`src/rtl/imem_loader_if.sv`:
```
// imem_loader_if: byte-stream handshake plus instruction-memory write port.
// Signals:
//   in_data/in_valid  host -> loader stream byte and its qualifier
//   in_ready          loader -> host, byte accepted when in_valid & in_ready
//   imem_we/addr/wdata loader -> instruction memory, one strobe per word
// The loader uses the slave modport, the byte source / memory side the master.
interface imem_loader_if #(parameter int ADDR_W = 10);
   logic [7:0]        in_data;
   logic              in_valid;
   logic              in_ready;
   logic              imem_we;
   logic [ADDR_W-1:0] imem_addr;
   logic [31:0]       imem_wdata;
   modport master (output in_data, in_valid, input in_ready, imem_we, imem_addr, imem_wdata);
   modport slave  (input in_data, in_valid, output in_ready, imem_we, imem_addr, imem_wdata);
endinterface

```
`src/rtl/imem_loader.sv`:
```
// imem_loader: boot-time instruction-memory writer fed by a framed byte stream.
// Ports:
//   clock, reset   rising-edge clock, synchronous active-high reset
//   start          pulse starting a load from IDLE or ERR
//   bus            slave side of imem_loader_if (stream in, imem write out)
//   words_written  words written in the current load
//   cpu_hold       CPU stall until a checksum-verified image is loaded
//   done, error    sticky completion / failure flags
// Frame: len_hi, len_lo, 4*len data bytes (big-endian words), XOR checksum.
module imem_loader #(
   parameter int ADDR_W = 10
) (
   input  logic              clock,
   input  logic              reset,
   input  logic              start,
   imem_loader_if.slave      bus,
   output logic [ADDR_W:0]   words_written,
   output logic              cpu_hold,
   output logic              done,
   output logic              error
);
   localparam logic [2:0] S_IDLE   = 3'd0;
   localparam logic [2:0] S_LEN_HI = 3'd1;
   localparam logic [2:0] S_LEN_LO = 3'd2;
   localparam logic [2:0] S_DATA   = 3'd3;
   localparam logic [2:0] S_CSUM   = 3'd4;
   localparam logic [2:0] S_DONE   = 3'd5;
   localparam logic [2:0] S_ERR    = 3'd6;
   localparam logic [16:0] DEPTH   = 17'(2 ** ADDR_W);

   logic [2:0]        state_q, state_d;
   logic [7:0]        len_hi_q, len_hi_d;
   logic [15:0]       len_q, len_d;
   logic [31:0]       word_q, word_d;
   logic [1:0]        byte_idx_q, byte_idx_d;
   logic [ADDR_W:0]   word_idx_q, word_idx_d;
   logic [7:0]        csum_q, csum_d;
   logic              we_q, we_d;
   logic [ADDR_W-1:0] addr_q, addr_d;
   logic [31:0]       wdata_q, wdata_d;
   logic [ADDR_W:0]   ww_q, ww_d;
   logic              acc;
   logic [15:0]       len_in;
   logic [31:0]       next_word;
   logic [ADDR_W:0]   next_idx;

   assign bus.in_ready = (state_q == S_LEN_HI) || (state_q == S_LEN_LO) ||
                         (state_q == S_DATA)   || (state_q == S_CSUM);
   assign acc          = bus.in_valid & bus.in_ready;
   assign len_in       = {len_hi_q, bus.in_data};
   assign next_word    = {word_q[23:0], bus.in_data};
   assign next_idx     = word_idx_q + {{ADDR_W{1'b0}}, 1'b1};

   assign bus.imem_we    = we_q;
   assign bus.imem_addr  = addr_q;
   assign bus.imem_wdata = wdata_q;
   assign words_written  = ww_q;
   assign done           = state_q == S_DONE;
   assign error          = state_q == S_ERR;
   assign cpu_hold       = state_q != S_DONE;

   always_comb begin
      state_d    = state_q;
      len_hi_d   = len_hi_q;
      len_d      = len_q;
      word_d     = word_q;
      byte_idx_d = byte_idx_q;
      word_idx_d = word_idx_q;
      csum_d     = csum_q;
      we_d       = 1'b0;
      addr_d     = addr_q;
      wdata_d    = wdata_q;
      ww_d       = ww_q;
      case (state_q)
         S_IDLE:   state_d = start ? S_LEN_HI : S_IDLE;
         S_LEN_HI: begin
            if (acc) begin
               len_hi_d = bus.in_data;
               state_d  = S_LEN_LO;
            end
         end
         S_LEN_LO: begin
            if (acc) begin
               if (len_in == 16'd0 || {1'b0, len_in} > DEPTH) begin
                  state_d = S_ERR;
               end else begin
                  len_d      = len_in;
                  byte_idx_d = 2'd0;
                  word_idx_d = '0;
                  csum_d     = 8'd0;
                  state_d    = S_DATA;
               end
            end
         end
         S_DATA: begin
            if (acc) begin
               word_d     = next_word;
               csum_d     = csum_q ^ bus.in_data;
               byte_idx_d = byte_idx_q + 2'd1;
               // Completed word: strobe lands in the following cycle while the stream keeps flowing.
               if (byte_idx_q == 2'd3) begin
                  we_d       = 1'b1;
                  addr_d     = word_idx_q[ADDR_W-1:0];
                  wdata_d    = next_word;
                  ww_d       = next_idx;
                  word_idx_d = next_idx;
                  if (16'(next_idx) == len_q) state_d = S_CSUM;
               end
            end
         end
         S_CSUM: begin
            if (acc) state_d = (bus.in_data == csum_q) ? S_DONE : S_ERR;
         end
         S_ERR: begin
            if (start) begin
               state_d = S_LEN_HI;
               ww_d    = '0;
            end
         end
         default: state_d = state_q;
      endcase
   end

   always_ff @(posedge clock) begin
      if (reset) begin
         state_q    <= S_IDLE;
         len_hi_q   <= 8'd0;
         len_q      <= 16'd0;
         word_q     <= 32'd0;
         byte_idx_q <= 2'd0;
         word_idx_q <= '0;
         csum_q     <= 8'd0;
         we_q       <= 1'b0;
         addr_q     <= '0;
         wdata_q    <= 32'd0;
         ww_q       <= '0;
      end else begin
         state_q    <= state_d;
         len_hi_q   <= len_hi_d;
         len_q      <= len_d;
         word_q     <= word_d;
         byte_idx_q <= byte_idx_d;
         word_idx_q <= word_idx_d;
         csum_q     <= csum_d;
         we_q       <= we_d;
         addr_q     <= addr_d;
         wdata_q    <= wdata_d;
         ww_q       <= ww_d;
      end
   end
endmodule
```
`src/flat_wrapper.sv`:
```
// flat-port wrapper written by rule: the top's interface ports become plain ports
module imem_loader_flat 
#(
   parameter int ADDR_W = 10
)
  (clock, reset, start, words_written, cpu_hold, done, error, bus_in_data, bus_in_valid, bus_in_ready, bus_imem_we, bus_imem_addr, bus_imem_wdata);
  imem_loader_if #(.ADDR_W(ADDR_W)) bus_i ();
  input  logic clock;
  input  logic reset;
  input  logic start;
  output logic [ADDR_W:0] words_written;
  output logic cpu_hold;
  output logic done;
  output logic error;
  input wire logic [$bits(bus_i.in_data)-1:0] bus_in_data;
  input wire logic [$bits(bus_i.in_valid)-1:0] bus_in_valid;
  output wire logic [$bits(bus_i.in_ready)-1:0] bus_in_ready;
  output wire logic [$bits(bus_i.imem_we)-1:0] bus_imem_we;
  output wire logic [$bits(bus_i.imem_addr)-1:0] bus_imem_addr;
  output wire logic [$bits(bus_i.imem_wdata)-1:0] bus_imem_wdata;
  assign bus_i.in_data = bus_in_data;
  assign bus_i.in_valid = bus_in_valid;
  assign bus_in_ready = bus_i.in_ready;
  assign bus_imem_we = bus_i.imem_we;
  assign bus_imem_addr = bus_i.imem_addr;
  assign bus_imem_wdata = bus_i.imem_wdata;
  imem_loader #(.ADDR_W(ADDR_W)) u_core (.clock(clock), .reset(reset), .start(start), .bus(bus_i), .words_written(words_written), .cpu_hold(cpu_hold), .done(done), .error(error));
endmodule
```
`config.mk`:
```
export PLATFORM = ihp-sg13g2
export DESIGN_NAME = imem_loader_flat
export DESIGN_NICKNAME = d
export VERILOG_FILES = /design/src/rtl/imem_loader_if.sv /design/src/rtl/imem_loader.sv /design/src/flat_wrapper.sv
export SDC_FILE = /design/constraint.sdc
export NUM_CORES = 1
export LEC_CHECK = 0
export CORE_MARGIN = 20
export CORE_UTILIZATION = 53
export CTS_BUF_LIST = sg13g2_buf_4
export CTS_CLUSTER_SIZE = 8
export DETAILED_ROUTE_END_ITERATION = 16
export DONT_BUFFER_PORTS = 1
export GPL_ROUTABILITY_DRIVEN = 0
export PLACE_DENSITY_LB_ADDON = 0.05
export SLEW_MARGIN = 15
export SYNTH_ARGS = -nofsm -noshare
export SYNTH_HDL_FRONTEND = slang
export SYNTH_SLANG_ARGS = --single-unit
export TNS_END_PERCENT = 20
```
`constraint.sdc`:
```
create_clock -name clock -period 2.3 [get_ports clock]
set_clock_uncertainty 0.15 [all_clocks]
set_input_delay 0.115 -clock clock [delete_from_list [all_inputs] [get_ports clock]]
set_output_delay 0.115 -clock clock [all_outputs]
set_load 0.005 [all_outputs]
```
==> results.md, run 1 <==
- Most area-consuming cells after synthesis: sg13g2_dfrbpq_1 (53%), sg13g2_nand2_1 (10%), sg13g2_a21oi_1 (8.1%)
- Buffers from clock root to sink, at most: 3
- Cell-by-cell trace of the critical path: buf_1, nand2b_1, a21o_1, a21o_1, nor3_2, buf_2, nand2_1, a21oi_1, dlygate4sd3_1
- Tap cell instance count: 0
- Total of max-cap violations: 0
- Total number of vias: 5,173
- Cell with the most instances on the worst path: sg13g2_a21o_1
- Row count: 38
- Sequential-to-total area share from yosys stat: 0.532
- Cell area after synthesis: 0.0116 mm2
- CTS Root Buffer Type: sg13g2_buf_4
- Seq pwr share: 0.618
- Clock period minus worst slack: 2170 ps
- Count of nets left with antenna violations after detail routing: 0
- Highest-delay cell along the critical path: sg13g2_dlygate4sd3_1
- Worst Path Arrival: 2290 ps
- Violations in the final reports: max-fanout violations
- Critical Path Sink Type: flop
- Net switching share of the total power: 0.194
- Inserted Clock Buffers: 49
- Synth Flop Type: sg13g2_dfrbpq_1
- Seq cells post-synth: 126
- Starting Density: 0.548
- Chip width: 188 um
- Core ar.: 0.0212 mm2
- Die Y: 188 um
- Startpoint Class: flop
- Syn_area_per_cell: 17.0 um2
- Number of DRC violations after detailed routing: 0
- Sum of negative setup slack: 0 ps
- Number of warning messages in the yosys log: 1
- Portion of the clock cycle consumed by the worst path in the final layout: 0.941
- Initial antenna violation count: 0
- Clock Sinks: 126
- Total routing usage reported by global routing: 0.0867
- Detailed-route vias per instance: 5.77
- Synth cell types: 38
- Highest Clock Rate: 462 MHz
- Hold Violations, Final: 0
- CP max stage delay: 390 ps
- Pin count of the biggest net entering global routing: 63
- IO Pins: 70
- Number of max-fanout violations in the final report: 1
- Kind of critical path: reg -> reg
- Least-Margin Pin Slew: 348 ps
- Proportion of power drawn by combinational gates: 0.110
- RSZ-0062 raised after global routing: no
- Post-layout total power: 5.03 mW
- Leakage component of the power: 536 nW
- Peak fanout along the critical path: 8
- Share of layout cells above drive strength 1: 0.0681
- Total number of nets in the final design: 908
- Cell type with the largest total area after synthesis: sg13g2_dfrbpq_1
- Clock Power Share: 0.272
- Number of placed instances with taps included: 781
- Instance count of the mapped netlist: 683
- Routed wire length: 23.3 mm
- Violation count after the first detailed-routing iteration: 196
- Growth of design area from synthesis to finish: 16.8%
- Avg WL per Cell: 26.0 um
- Power density relative to cell area: 371 mW/mm2
- Number of H-tree branching levels: 5
- Count of port buffers added during placement: 0
- Clock latency on the worst-skew pair: 400 ps
- Wire length of the first global-routing pass: 35.4 mm
- Clock transition at path regs: 40 ps
- Status: complete, but fails checks
- DPL Wire Length: 15.1 mm
- Number of global-route vias before repair: 5,207
- CTS tree: done
- Share of Yosys cell area claimed by the top area cell type: 0.532
- R2r setup slk: 130 ps
- Finished Layout Cells: 896
- Net switching component of the power: 0.974 mW
- Worst supply voltage drop on vdd: 0.00510 V
- Int Power: 4.05 mW
- # setup viols final: 0
- Die outline area: 0.0353 mm2
- Worst slew margin: 0.861
- HP Class: in -> reg
- GRT Residual Overflow: 0
- Antenna cells: 0
- Iteration count of the initial detailed-routing pass: 4
- Final max-slew violation count: 0
- Required time reported for the critical path endpoint: 2420 ps
[placed cells by master (no fill, tap or decap), drive strengths merged, types with 12 or more instances in the layout]
cell / instances
and2: 26
dfrbpq: 126
inv: 17
xor2: 14
buf: 101
nor2: 25
nand3: 21
tiehi: 126
nand2: 165
a21oi: 104
nand3b: 12
a21o: 22
o21ai: 20
dlygate4sd3: 48
mux2: 12
[state kept, by name, indices dropped and copies added (netlist names)]
signal                 cells
u_core.byte_idx_q          2
u_core.words_written      11
u_core.state_q             3
u_core.bus.imem_we         1
u_core.word_idx_q         11
u_core.bus.imem_addr      10
u_core.csum_q              8
u_core.bus.imem_wdata     32
u_core.len_q              16
u_core.word_q             24
u_core.len_hi_q            8
[critical path: cells and delay by family, from the launching register on]
kind,cells,cell delay (ps)
buffers and inverters,3,740
AOI/OAI and AO/OA,3,400
and+or+nand+nor,3,540
DFF,1,200
[layout make-up]
class | count | area [um2]
clock inverter | 2 | 10.9
multi-input combinational | 478 | 4480
inverter | 15 | 87.1
tie | 126 | 914
timing repair buffer | 100 | 1170
fill | 1092 | 7620
sequential | 126 | 6170
clock buffer | 49 | 711
[layer usage]
layer | track usage | share of wire | routed length, um
Metal5 | 0 | 0.0010 | 24
Metal4 | 0.00138 | 0.027 | 621
Metal3 | 0.146 | 0.47 | 11000
Metal2 | 0.206 | 0.50 | 11600
[cells by family (layout without fill, tap and decap cells)]
family | Yosys count | after routing | share of synthesized area
flops | 126 | 126 | 0.532
xor+xnor | 21 | 21 | 0.0263
compound gates | 156 | 156 | 0.133
simple gates | 289 | 289 | 0.208
other cells | 1 | 126 | 0.000626
mux | 12 | 12 | 0.0189
buf+inv | 78 | 166 | 0.0809
[power groups by stage]
| stage | clock (mW) | sequential, mW | combinational (mW) |
|---|---|---|---|
| 2_1_floorplan | 0 | 3.12 | 0.452 |
| 3_3_place_gp | 0 | 3.14 | 0.440 |
| 3_5_place_dp | 0 | 3.14 | 0.454 |
| 4_1_cts | 1.38 | 3.11 | 0.526 |
| 5_1_grt | 1.49 | 3.11 | 0.601 |
| 6_report | 1.36 | 3.11 | 0.553 |
[timing repair]
| item | 4_1_cts | 5_1_grt |
|---|---|---|
| setup buffers | 0 | 3 |
| resized for setup | 0 | 1 |
| hold buffers | 48 | 0 |
| endpoints found under the setup margin | 0 | 4 |
| endpoints found under the hold margin | 110 | 0 |
[cells in the mapped netlist, types with 3 or more instances]
library cell and n:
sg13g2_nor2_1 24, sg13g2_and2_1 25, sg13g2_nand2b_1 8, sg13g2_buf_8 16, sg13g2_nand2_1 165, sg13g2_xnor2_1 7, sg13g2_a21oi_1 103, sg13g2_nor4_1 5
sg13g2_nor3_1 5, sg13g2_nand3b_1 12, sg13g2_xor2_1 14, sg13g2_o21ai_1 20, sg13g2_buf_4 10, sg13g2_inv_1 14, sg13g2_buf_1 24, sg13g2_a21o_1 22
sg13g2_nor2b_1 5, sg13g2_mux2_1 11, sg13g2_and4_1 3, sg13g2_dfrbpq_1 126, sg13g2_a22oi_1 4, sg13g2_nand3_1 21, sg13g2_nand4_1 3, sg13g2_and3_1 3
sg13g2_buf_2 12, sg13g2_a221oi_1 6
[metrics by stage]
step	hold WS [ps]	area (um2)	util	setup slack, ps
finish	22.5	13500	0.640	135
global route	19.1	13500	0.640	40.0
CTS	0.0575	13400	0.634	30.3
detailed placement	47.4	11900	0.563	310
global placement	50.0	11900	0.563	414
floorplan	102	12500	-	791
[worst paths after layout]
kind / startpoint / endpoint / cells past startpoint
min reg2reg: u_core.len_q[14]$_SDFFE_PP0P_ / u_core.len_q[14]$_SDFFE_PP0P_ / 1
max reg2reg: u_core.state_q[1]$_SDFFE_PP0P_ / u_core.bus.imem_wdata[3]$_SDFFE_PP0P_ / 9
max: u_core.state_q[1]$_SDFFE_PP0P_ / u_core.bus.imem_wdata[3]$_SDFFE_PP0P_ / 9
min: bus_in_valid / u_core.state_q[0]$_SDFFE_PP0P_ / 4
(Power assumes the default switching activity.)
==> inputs of run 2 (changes only) <==
--- a/config.mk
+++ b/config.mk
@@ -5,6 +5,7 @@
 export SDC_FILE = /design/constraint.sdc
 export NUM_CORES = 1
 export LEC_CHECK = 0
+export CORE_ASPECT_RATIO = 0.8
 export CORE_MARGIN = 20
 export CORE_UTILIZATION = 53
 export CTS_BUF_LIST = sg13g2_buf_4
==> results.md, run 2 (same netlist as run 1, synthesis figures left out) <==
- Status: complete, but fails checks
- Violations in the final reports: max-fanout violations
- Startpoint Class: flop
- Post-route core utilization: 0.638 (-0.00207)
- Number of global-route vias before repair: 5,169 (-0.73%)
- Iteration count of the initial detailed-routing pass: 4 (unchanged)
- Hold Violations, Final: 0 (unchanged)
- Crit Reg-Reg Startpoint: u_core.len_hi_q[4]$_SDFFE_PP0P_
- CTS tree: done
- Worst slew margin: 0.861 (about the same)
- Peak fanout along the critical path: 8 (unchanged)
- Total number of vias: 5,091 (-1.6%)
- Starting Density: 0.547 (-0.00141)
- Count of nets left with antenna violations after detail routing: 0 (unchanged)
- Clock latency on the worst-skew pair: 390 ps (about the same)
- Number of instances on the worst hold path: 2 (-2)
- Max reg flops: 32 (unchanged)
- Clock Sinks: 126 (unchanged)
- CTS Root Buffer Type: sg13g2_buf_4
- Endpoint of the lowest-slack register-to-register path: u_core.len_q[0]$_SDFFE_PP0P_
- R2r setup slk: 130 ps (about the same)
- Worst supply voltage drop on vdd: 0.00525 V (+2.8%)
- Sum of negative setup slack: 0 ps (unchanged)
- Final max-slew violation count: 0 (unchanged)
- Count of port buffers added during placement: 0 (unchanged)
- # setup viols final: 0 (unchanged)
- Finished Layout Cells: 895 (-0.11%)
- Power density relative to cell area: 372 mW/mm2 (+0.16%)
- Leakage component of the power: 547 nW (+2.2%)
- Detailed-route vias per instance: 5.69 (-1.5%)
- Routed wire length: 22.9 mm (-1.8%)
- Violation count after the first detailed-routing iteration: 231 (+18%)
- Sequential standard cell area: 0.00617 mm2 (unchanged)
- Number of placed instances with taps included: 782 (+0.13%)
- GRT Residual Overflow: 0 (unchanged)
- RSZ-0062 raised after global routing: no
- Avg WL per Cell: 25.5 um (-1.7%)
- HP Class: in -> reg
- Tap cell instance count: 0 (unchanged)
- Die Y: 172 um (-8.3%)
- IO Pins: 70 (unchanged)
- Total number of nets in the final design: 907 (-0.11%)
- Cell with the most instances on the worst path: sg13g2_dlygate4sd3_1
- Chip width: 205 um (+9.3%)
- Antenna cells: 0 (unchanged)
- Critical Path Sink Type: flop
- Kind of critical path: reg -> reg
- Share of layout cells above drive strength 1: 0.0693 (+0.00119)
- DPL Wire Length: 15.4 mm (+2.0%)
- Initial antenna violation count: 0 (unchanged)
- Total of max-cap violations: 0 (unchanged)
- Portion of the clock cycle consumed by the worst path in the final layout: 0.944 (+0.00280)
- Clock period minus worst slack: 2170 ps (+6.45 ps)
- Hold_ws: 2.13 ps (-20.4 ps)
- Total routing usage reported by global routing: 0.0863 (-0.000399)
- Required time reported for the critical path endpoint: 2410 ps (about the same)
- Clock transition at path regs: 40 ps (about the same)
- Core ar.: 0.0212 mm2 (+0.26%)
- Die outline area: 0.0354 mm2 (+0.21%)
- Layout fillers: 1,064 (-2.6%)
- Inserted Clock Buffers: 49 (unchanged)
- Worst Path Arrival: 2290 ps (about the same)
- Multi-input logic area: 0.00449 mm2 (about the same)
- R2r worst-path depth: 9 (unchanged)
- Pin count of the biggest net entering global routing: 63 (unchanged)
- Number of DRC violations after detailed routing: 0 (unchanged)
- Most frequent cells in the layout: sg13g2_nand2_1 (165), sg13g2_dfrbpq_1 (126), sg13g2_tiehi (126)
- Number of H-tree branching levels: 5 (unchanged)
- Least-Margin Pin Slew: 347 ps (-0.406 ps)
- Highest-delay cell along the critical path: sg13g2_dlygate4sd3_1
- Wire length of the first global-routing pass: 34.7 mm (-1.9%)
- Leading cell type in the layout, fill and taps excluded: sg13g2_nand2_1
- Growth of design area from synthesis to finish: 16.7% (about the same)
- Highest Clock Rate: 460 MHz (-0.30%)
- Buffers from clock root to sink, at most: 3 (unchanged)
- Row count: 34 (-11%)
- Cell-by-cell trace of the critical path: nor4_2, and2_1, mux2_1, buf_2, buf_1, nand3_1, dlygate4sd3_1, a21oi_1, dlygate4sd3_1
- Crit path from: u_core.len_hi_q[4]$_SDFFE_PP0P_
- Termination of the worst setup path: u_core.len_q[0]$_SDFFE_PP0P_
- CP max stage delay: 410 ps (+20 ps)
- Number of max-fanout violations in the final report: 2 (+1)
## run 2: changes by cell type in the layout (fill, tap and decap cells not counted), sizes merged
| cell | previous run | this run |
|---|---|---|
| buf | 101 | 100 |
## run 2: worst max-delay path, delay by kind of cell, from the launching register on
family | cells | cell delay [ps]
buffers and inverters | 4 | 1050
AND/OR/NAND/NOR | 3 | 480
flip-flops | 1 | 190
multiplexers | 1 | 120
AO/OA/AOI/OAI | 1 | 60
## run 2: worst min-delay path by stage
| stage | start | endpoint | slack, ps |
|---|---|---|---|
| finish | reset | u_core.len_q[7]$_SDFFE_PP0P_ | 2 |
| global route | reset | u_core.len_q[3]$_SDFFE_PP0P_ | -9 |
| CTS | reset | u_core.bus.imem_wdata[6]$_SDFFE_PP0P_ | 1 |
| detailed placement | reset | u_core.bus.imem_wdata[6]$_SDFFE_PP0P_ | 50 |
| global placement | reset | u_core.bus.imem_wdata[4]$_SDFFE_PP0P_ | 50 |
| floorplan | u_core.len_q[15]$_SDFFE_PP0P_ | u_core.len_q[15]$_SDFFE_PP0P_ | 100 |
## run 2: repair_timing
action / in CTS / in global routing
setup endpoints to repair: 0 / 8
hold buffers: 46 / 2
resized for setup: 0 / 3
hold endpoints to repair: 107 / 13
setup buffers: 0 / 4
## run 2: metrics by stage
step                setup WS, ps  cell area [um2]  power (mW)
finish                       128            13500        5.03
global route                13.5            13500        5.21
CTS                         20.5            13400        5.01
detailed placement           455            11900        3.61
global placement             534            11900        3.59
floorplan                    791            12500        3.57
## run 2: per-layer routing
metal | wire length, um | GRT usage | vias up
Metal1 | - | - | 2673
Metal2 | 11100 | 0.201 | 2284
Metal3 | 11100 | 0.148 | 134
Metal4 | 662 | 0.00274 | 0
Metal5 | 0 | 0 | -
## run 2: final cells by class
cell class / instances / area share
clock buffers: 49 / 0.0525
clock inverters: 2 / 0.000804
inverters: 15 / 0.00643
multi-input cells: 478 / 0.331
flip-flops and latches: 126 / 0.456
tie cells: 126 / 0.0675
repair buffers: 99 / 0.0855
## run 2: report_power, final
group	total [mW]	internal, mW	switching (mW)
registers	3.11	3.06	0.0452
clock network	1.37	0.777	0.589
logic	0.555	0.215	0.341
==> inputs of run 3 (changes only) <==
--- a/config.mk
+++ b/config.mk
@@ -14,6 +14,7 @@
 export DONT_BUFFER_PORTS = 1
 export GPL_ROUTABILITY_DRIVEN = 0
 export PLACE_DENSITY_LB_ADDON = 0.05
+export SETUP_SLACK_MARGIN = 0.15
 export SLEW_MARGIN = 15
 export SYNTH_ARGS = -nofsm -noshare
 export SYNTH_HDL_FRONTEND = slang
==> constraint.sdc (replaced) <==
create_clock -name clock -period 2.3 [get_ports clock]
set_clock_uncertainty 0.15 [all_clocks]
set_input_delay 0.46 -clock clock [delete_from_list [all_inputs] [get_ports clock]]
set_output_delay 0.46 -clock clock [all_outputs]
set_load 0.005 [all_outputs]
==> results.md, run 3 (same netlist as run 1, synthesis figures left out) <==
- Chip width: 205 um (unchanged)
- Startpoint Class: flop
- Wire length of the first global-routing pass: 33.7 mm (-2.7%)
- Number of global-route vias before repair: 5,102 (-1.3%)
- Count of port buffers added during placement: 0 (unchanged)
- Number of placed instances with taps included: 782 (unchanged)
- Total number of nets in the final design: 854 (-5.8%)
- Detailed-route vias per instance: 5.81 (+2.2%)
- Cts hold-fix bufs: 4 (-91%)
- Initial antenna violation count: 0 (unchanged)
- Iteration count of the initial detailed-routing pass: 4 (unchanged)
- Least-Margin Pin Slew: 358 ps (+10.9 ps)
- CTS tree: done
- Sum of negative setup slack: 0 ps (unchanged)
- Highest Clock Rate: 534 MHz (+16%)
- Number of max-fanout violations in the final report: 1 (-1)
- HP Class: in -> reg
- Growth of design area from synthesis to finish: 10.3%
- Clock Sinks: 126 (unchanged)
- Clock period minus worst slack: 1870 ps (-298 ps)
- Kind of critical path: reg -> reg
- Hold Violations, Final: 0 (unchanged)
- Violations in the final reports: max-fanout violations
- # setup viols final: 0 (unchanged)
- Number of DRC violations after detailed routing: 0 (unchanged)
- Portion of the clock cycle consumed by the worst path in the final layout: 0.815 (-0.130)
- Starting Density: 0.547 (unchanged)
- Startpoint of the most critical hold path: reset
- Avg WL per Cell: 25.6 um (+0.38%)
- Row count: 34 (unchanged)
- RSZ-0062 raised after global routing: no
- Tap cell instance count: 0 (unchanged)
- Most frequent cells in the layout: sg13g2_nand2_1 (165), sg13g2_dfrbpq_1 (126), sg13g2_tiehi (126)
- GRT Residual Overflow: 0 (unchanged)
- Critical Path Sink Type: flop
- Quantity of gates resized following cts: 0 (unchanged)
- IO Pins: 70 (unchanged)
- Status: complete, but fails checks
- DPL Wire Length: 16.0 mm (+3.6%)
- Violation count after the first detailed-routing iteration: 211 (-8.7%)
- Crit Reg-Reg Startpoint: u_core.state_q[1]$_SDFFE_PP0P_
- Power density relative to cell area: 386 mW/mm2 (+3.9%)
- Clock latency on the worst-skew pair: 380 ps (about the same)
- Pin count of the biggest net entering global routing: 81 (+29%)
- Postcts setup bufs: 0 (unchanged)
- R2r worst-path depth: 9 (unchanged)
- Total of max-cap violations: 0 (unchanged)
- Routed wire length: 21.6 mm (-5.6%)
- Worst Path Arrival: 1960 ps (-330 ps)
- Clock transition at path regs: 40 ps (about the same)
- Number of H-tree branching levels: 5 (unchanged)
- Buffers from clock root to sink, at most: 3 (unchanged)
- Finished Layout Cells: 842 (-5.9%)
- Total routing usage reported by global routing: 0.0832 (-0.00313)
- R2r setup slk: 430 ps (+300 ps)
- Required time reported for the critical path endpoint: 2390 ps (-20 ps)
- CTS Root Buffer Type: sg13g2_buf_4
- Final max-slew violation count: 0 (unchanged)
- Die Y: 172 um (unchanged)
- Die outline area: 0.0354 mm2 (unchanged)
- Leading cell type in the layout, fill and taps excluded: sg13g2_nand2_1
- Peak fanout along the critical path: 8 (unchanged)
- Total number of vias: 4,896 (-3.8%)
- Leakage component of the power: 572 nW (+4.6%)
- Endpoint of the lowest-slack register-to-register path: u_core.bus.imem_wdata[17]$_SDFFE_PP0P_
- Max reg flops: 32 (unchanged)
- Count of nets left with antenna violations after detail routing: 0 (unchanged)
- Antenna cells: 0 (unchanged)
- Number of instances on the worst hold path: 1 (-1)
- Worst hold path endpoint: u_core.csum_q[5]$_SDFFE_PP0P_
- Core ar.: 0.0212 mm2 (unchanged)
- Share of layout cells above drive strength 1: 0.0713 (+0.00199)
- Inserted Clock Buffers: 49 (unchanged)
- Worst slew margin: 0.857 (-0.00433)
- Worst supply voltage drop on vdd: 0.00842 V (+61%)
- Layout fillers: 1,132 (+6.4%)
==> run 3: cell types whose count changed in the layout (fill, tap and decap cells not counted) <==
cell                  change
sg13g2_dlygate4sd3_1     -39
sg13g2_buf_1             -13
sg13g2_buf_2              -1
sg13g2_nor2_1             +1
sg13g2_nor2_2             -1
==> run 3: where the power goes <==
part / internal (mW) / switching (mW)
Combinational: 0.171 / 0.317
Clock: 0.777 / 0.561
Sequential: 3.06 / 0.0462
Total: 4.01 / 0.924
==> run 3: through the flow <==
step / utilization / hold WS (ps) / area, um2 / total power, mW / setup WS (ps)
3_3_place_gp: 0.562 / 113 / 11900 / 3.60 / 437
5_1_grt: 0.603 / 4.59 / 12800 / 5.11 / 282
6_report: 0.603 / 8.04 / 12800 / 4.94 / 427
2_1_floorplan: - / 102 / 12500 / 3.57 / 504
3_5_place_dp: 0.562 / 117 / 11900 / 3.61 / 370
4_1_cts: 0.599 / 11.8 / 12700 / 4.94 / 412
==> run 3: layer usage <==
layer / part of all wire / track usage / wire, um / vias up
Metal3: 0.49 / 0.145 / 10600 / 114
Metal5: 0.00060 / 0 / 13 / -
Metal2: 0.48 / 0.192 / 10400 / 2214
Metal1: - / - / - / 2566
Metal4: 0.024 / 0.000782 / 515 / 2
==> run 3: layout make-up <==
cell class	instances	area, um2	share of cell area
clock buffers	49	711	0.0556
clock inverters	2	10.9	0.000851
inverters	15	87.1	0.00681
multi-input cells	478	4480	0.350
flip-flops and latches	126	6170	0.482
tie cells	126	914	0.0715
repair buffers	46	417	0.0326
==> run 3: critical path: stages (launching register included) <==
cell	delay, ps
sg13g2_dfrbpq_1	190
sg13g2_buf_1	150
sg13g2_nand2b_1	160
sg13g2_a21o_1	150
sg13g2_a21o_1	170
sg13g2_nor3_2	200
sg13g2_buf_1	200
sg13g2_buf_1	160
sg13g2_nand2_1	90
sg13g2_a21oi_1	100
==> run 3: how the worst max path moves through the flow <==
stage | start | end | slack, ps | cells after the start
floorplan | bus_in_data[1] | u_core.word_idx_q[9]$_SDFFE_PP0P_ | 500 | 9
global placement | bus_in_data[0] | u_core.word_idx_q[2]$_SDFFE_PP0P_ | 440 | 6
detailed placement | bus_in_valid | u_core.bus.imem_wdata[17]$_SDFFE_PP0P_ | 370 | 8
CTS | u_core.state_q[1]$_SDFFE_PP0P_ | done | 410 | 5
global route | u_core.state_q[1]$_SDFFE_PP0P_ | u_core.bus.imem_wdata[17]$_SDFFE_PP0P_ | 280 | 9
finish | u_core.state_q[1]$_SDFFE_PP0P_ | u_core.bus.imem_wdata[17]$_SDFFE_PP0P_ | 430 | 9
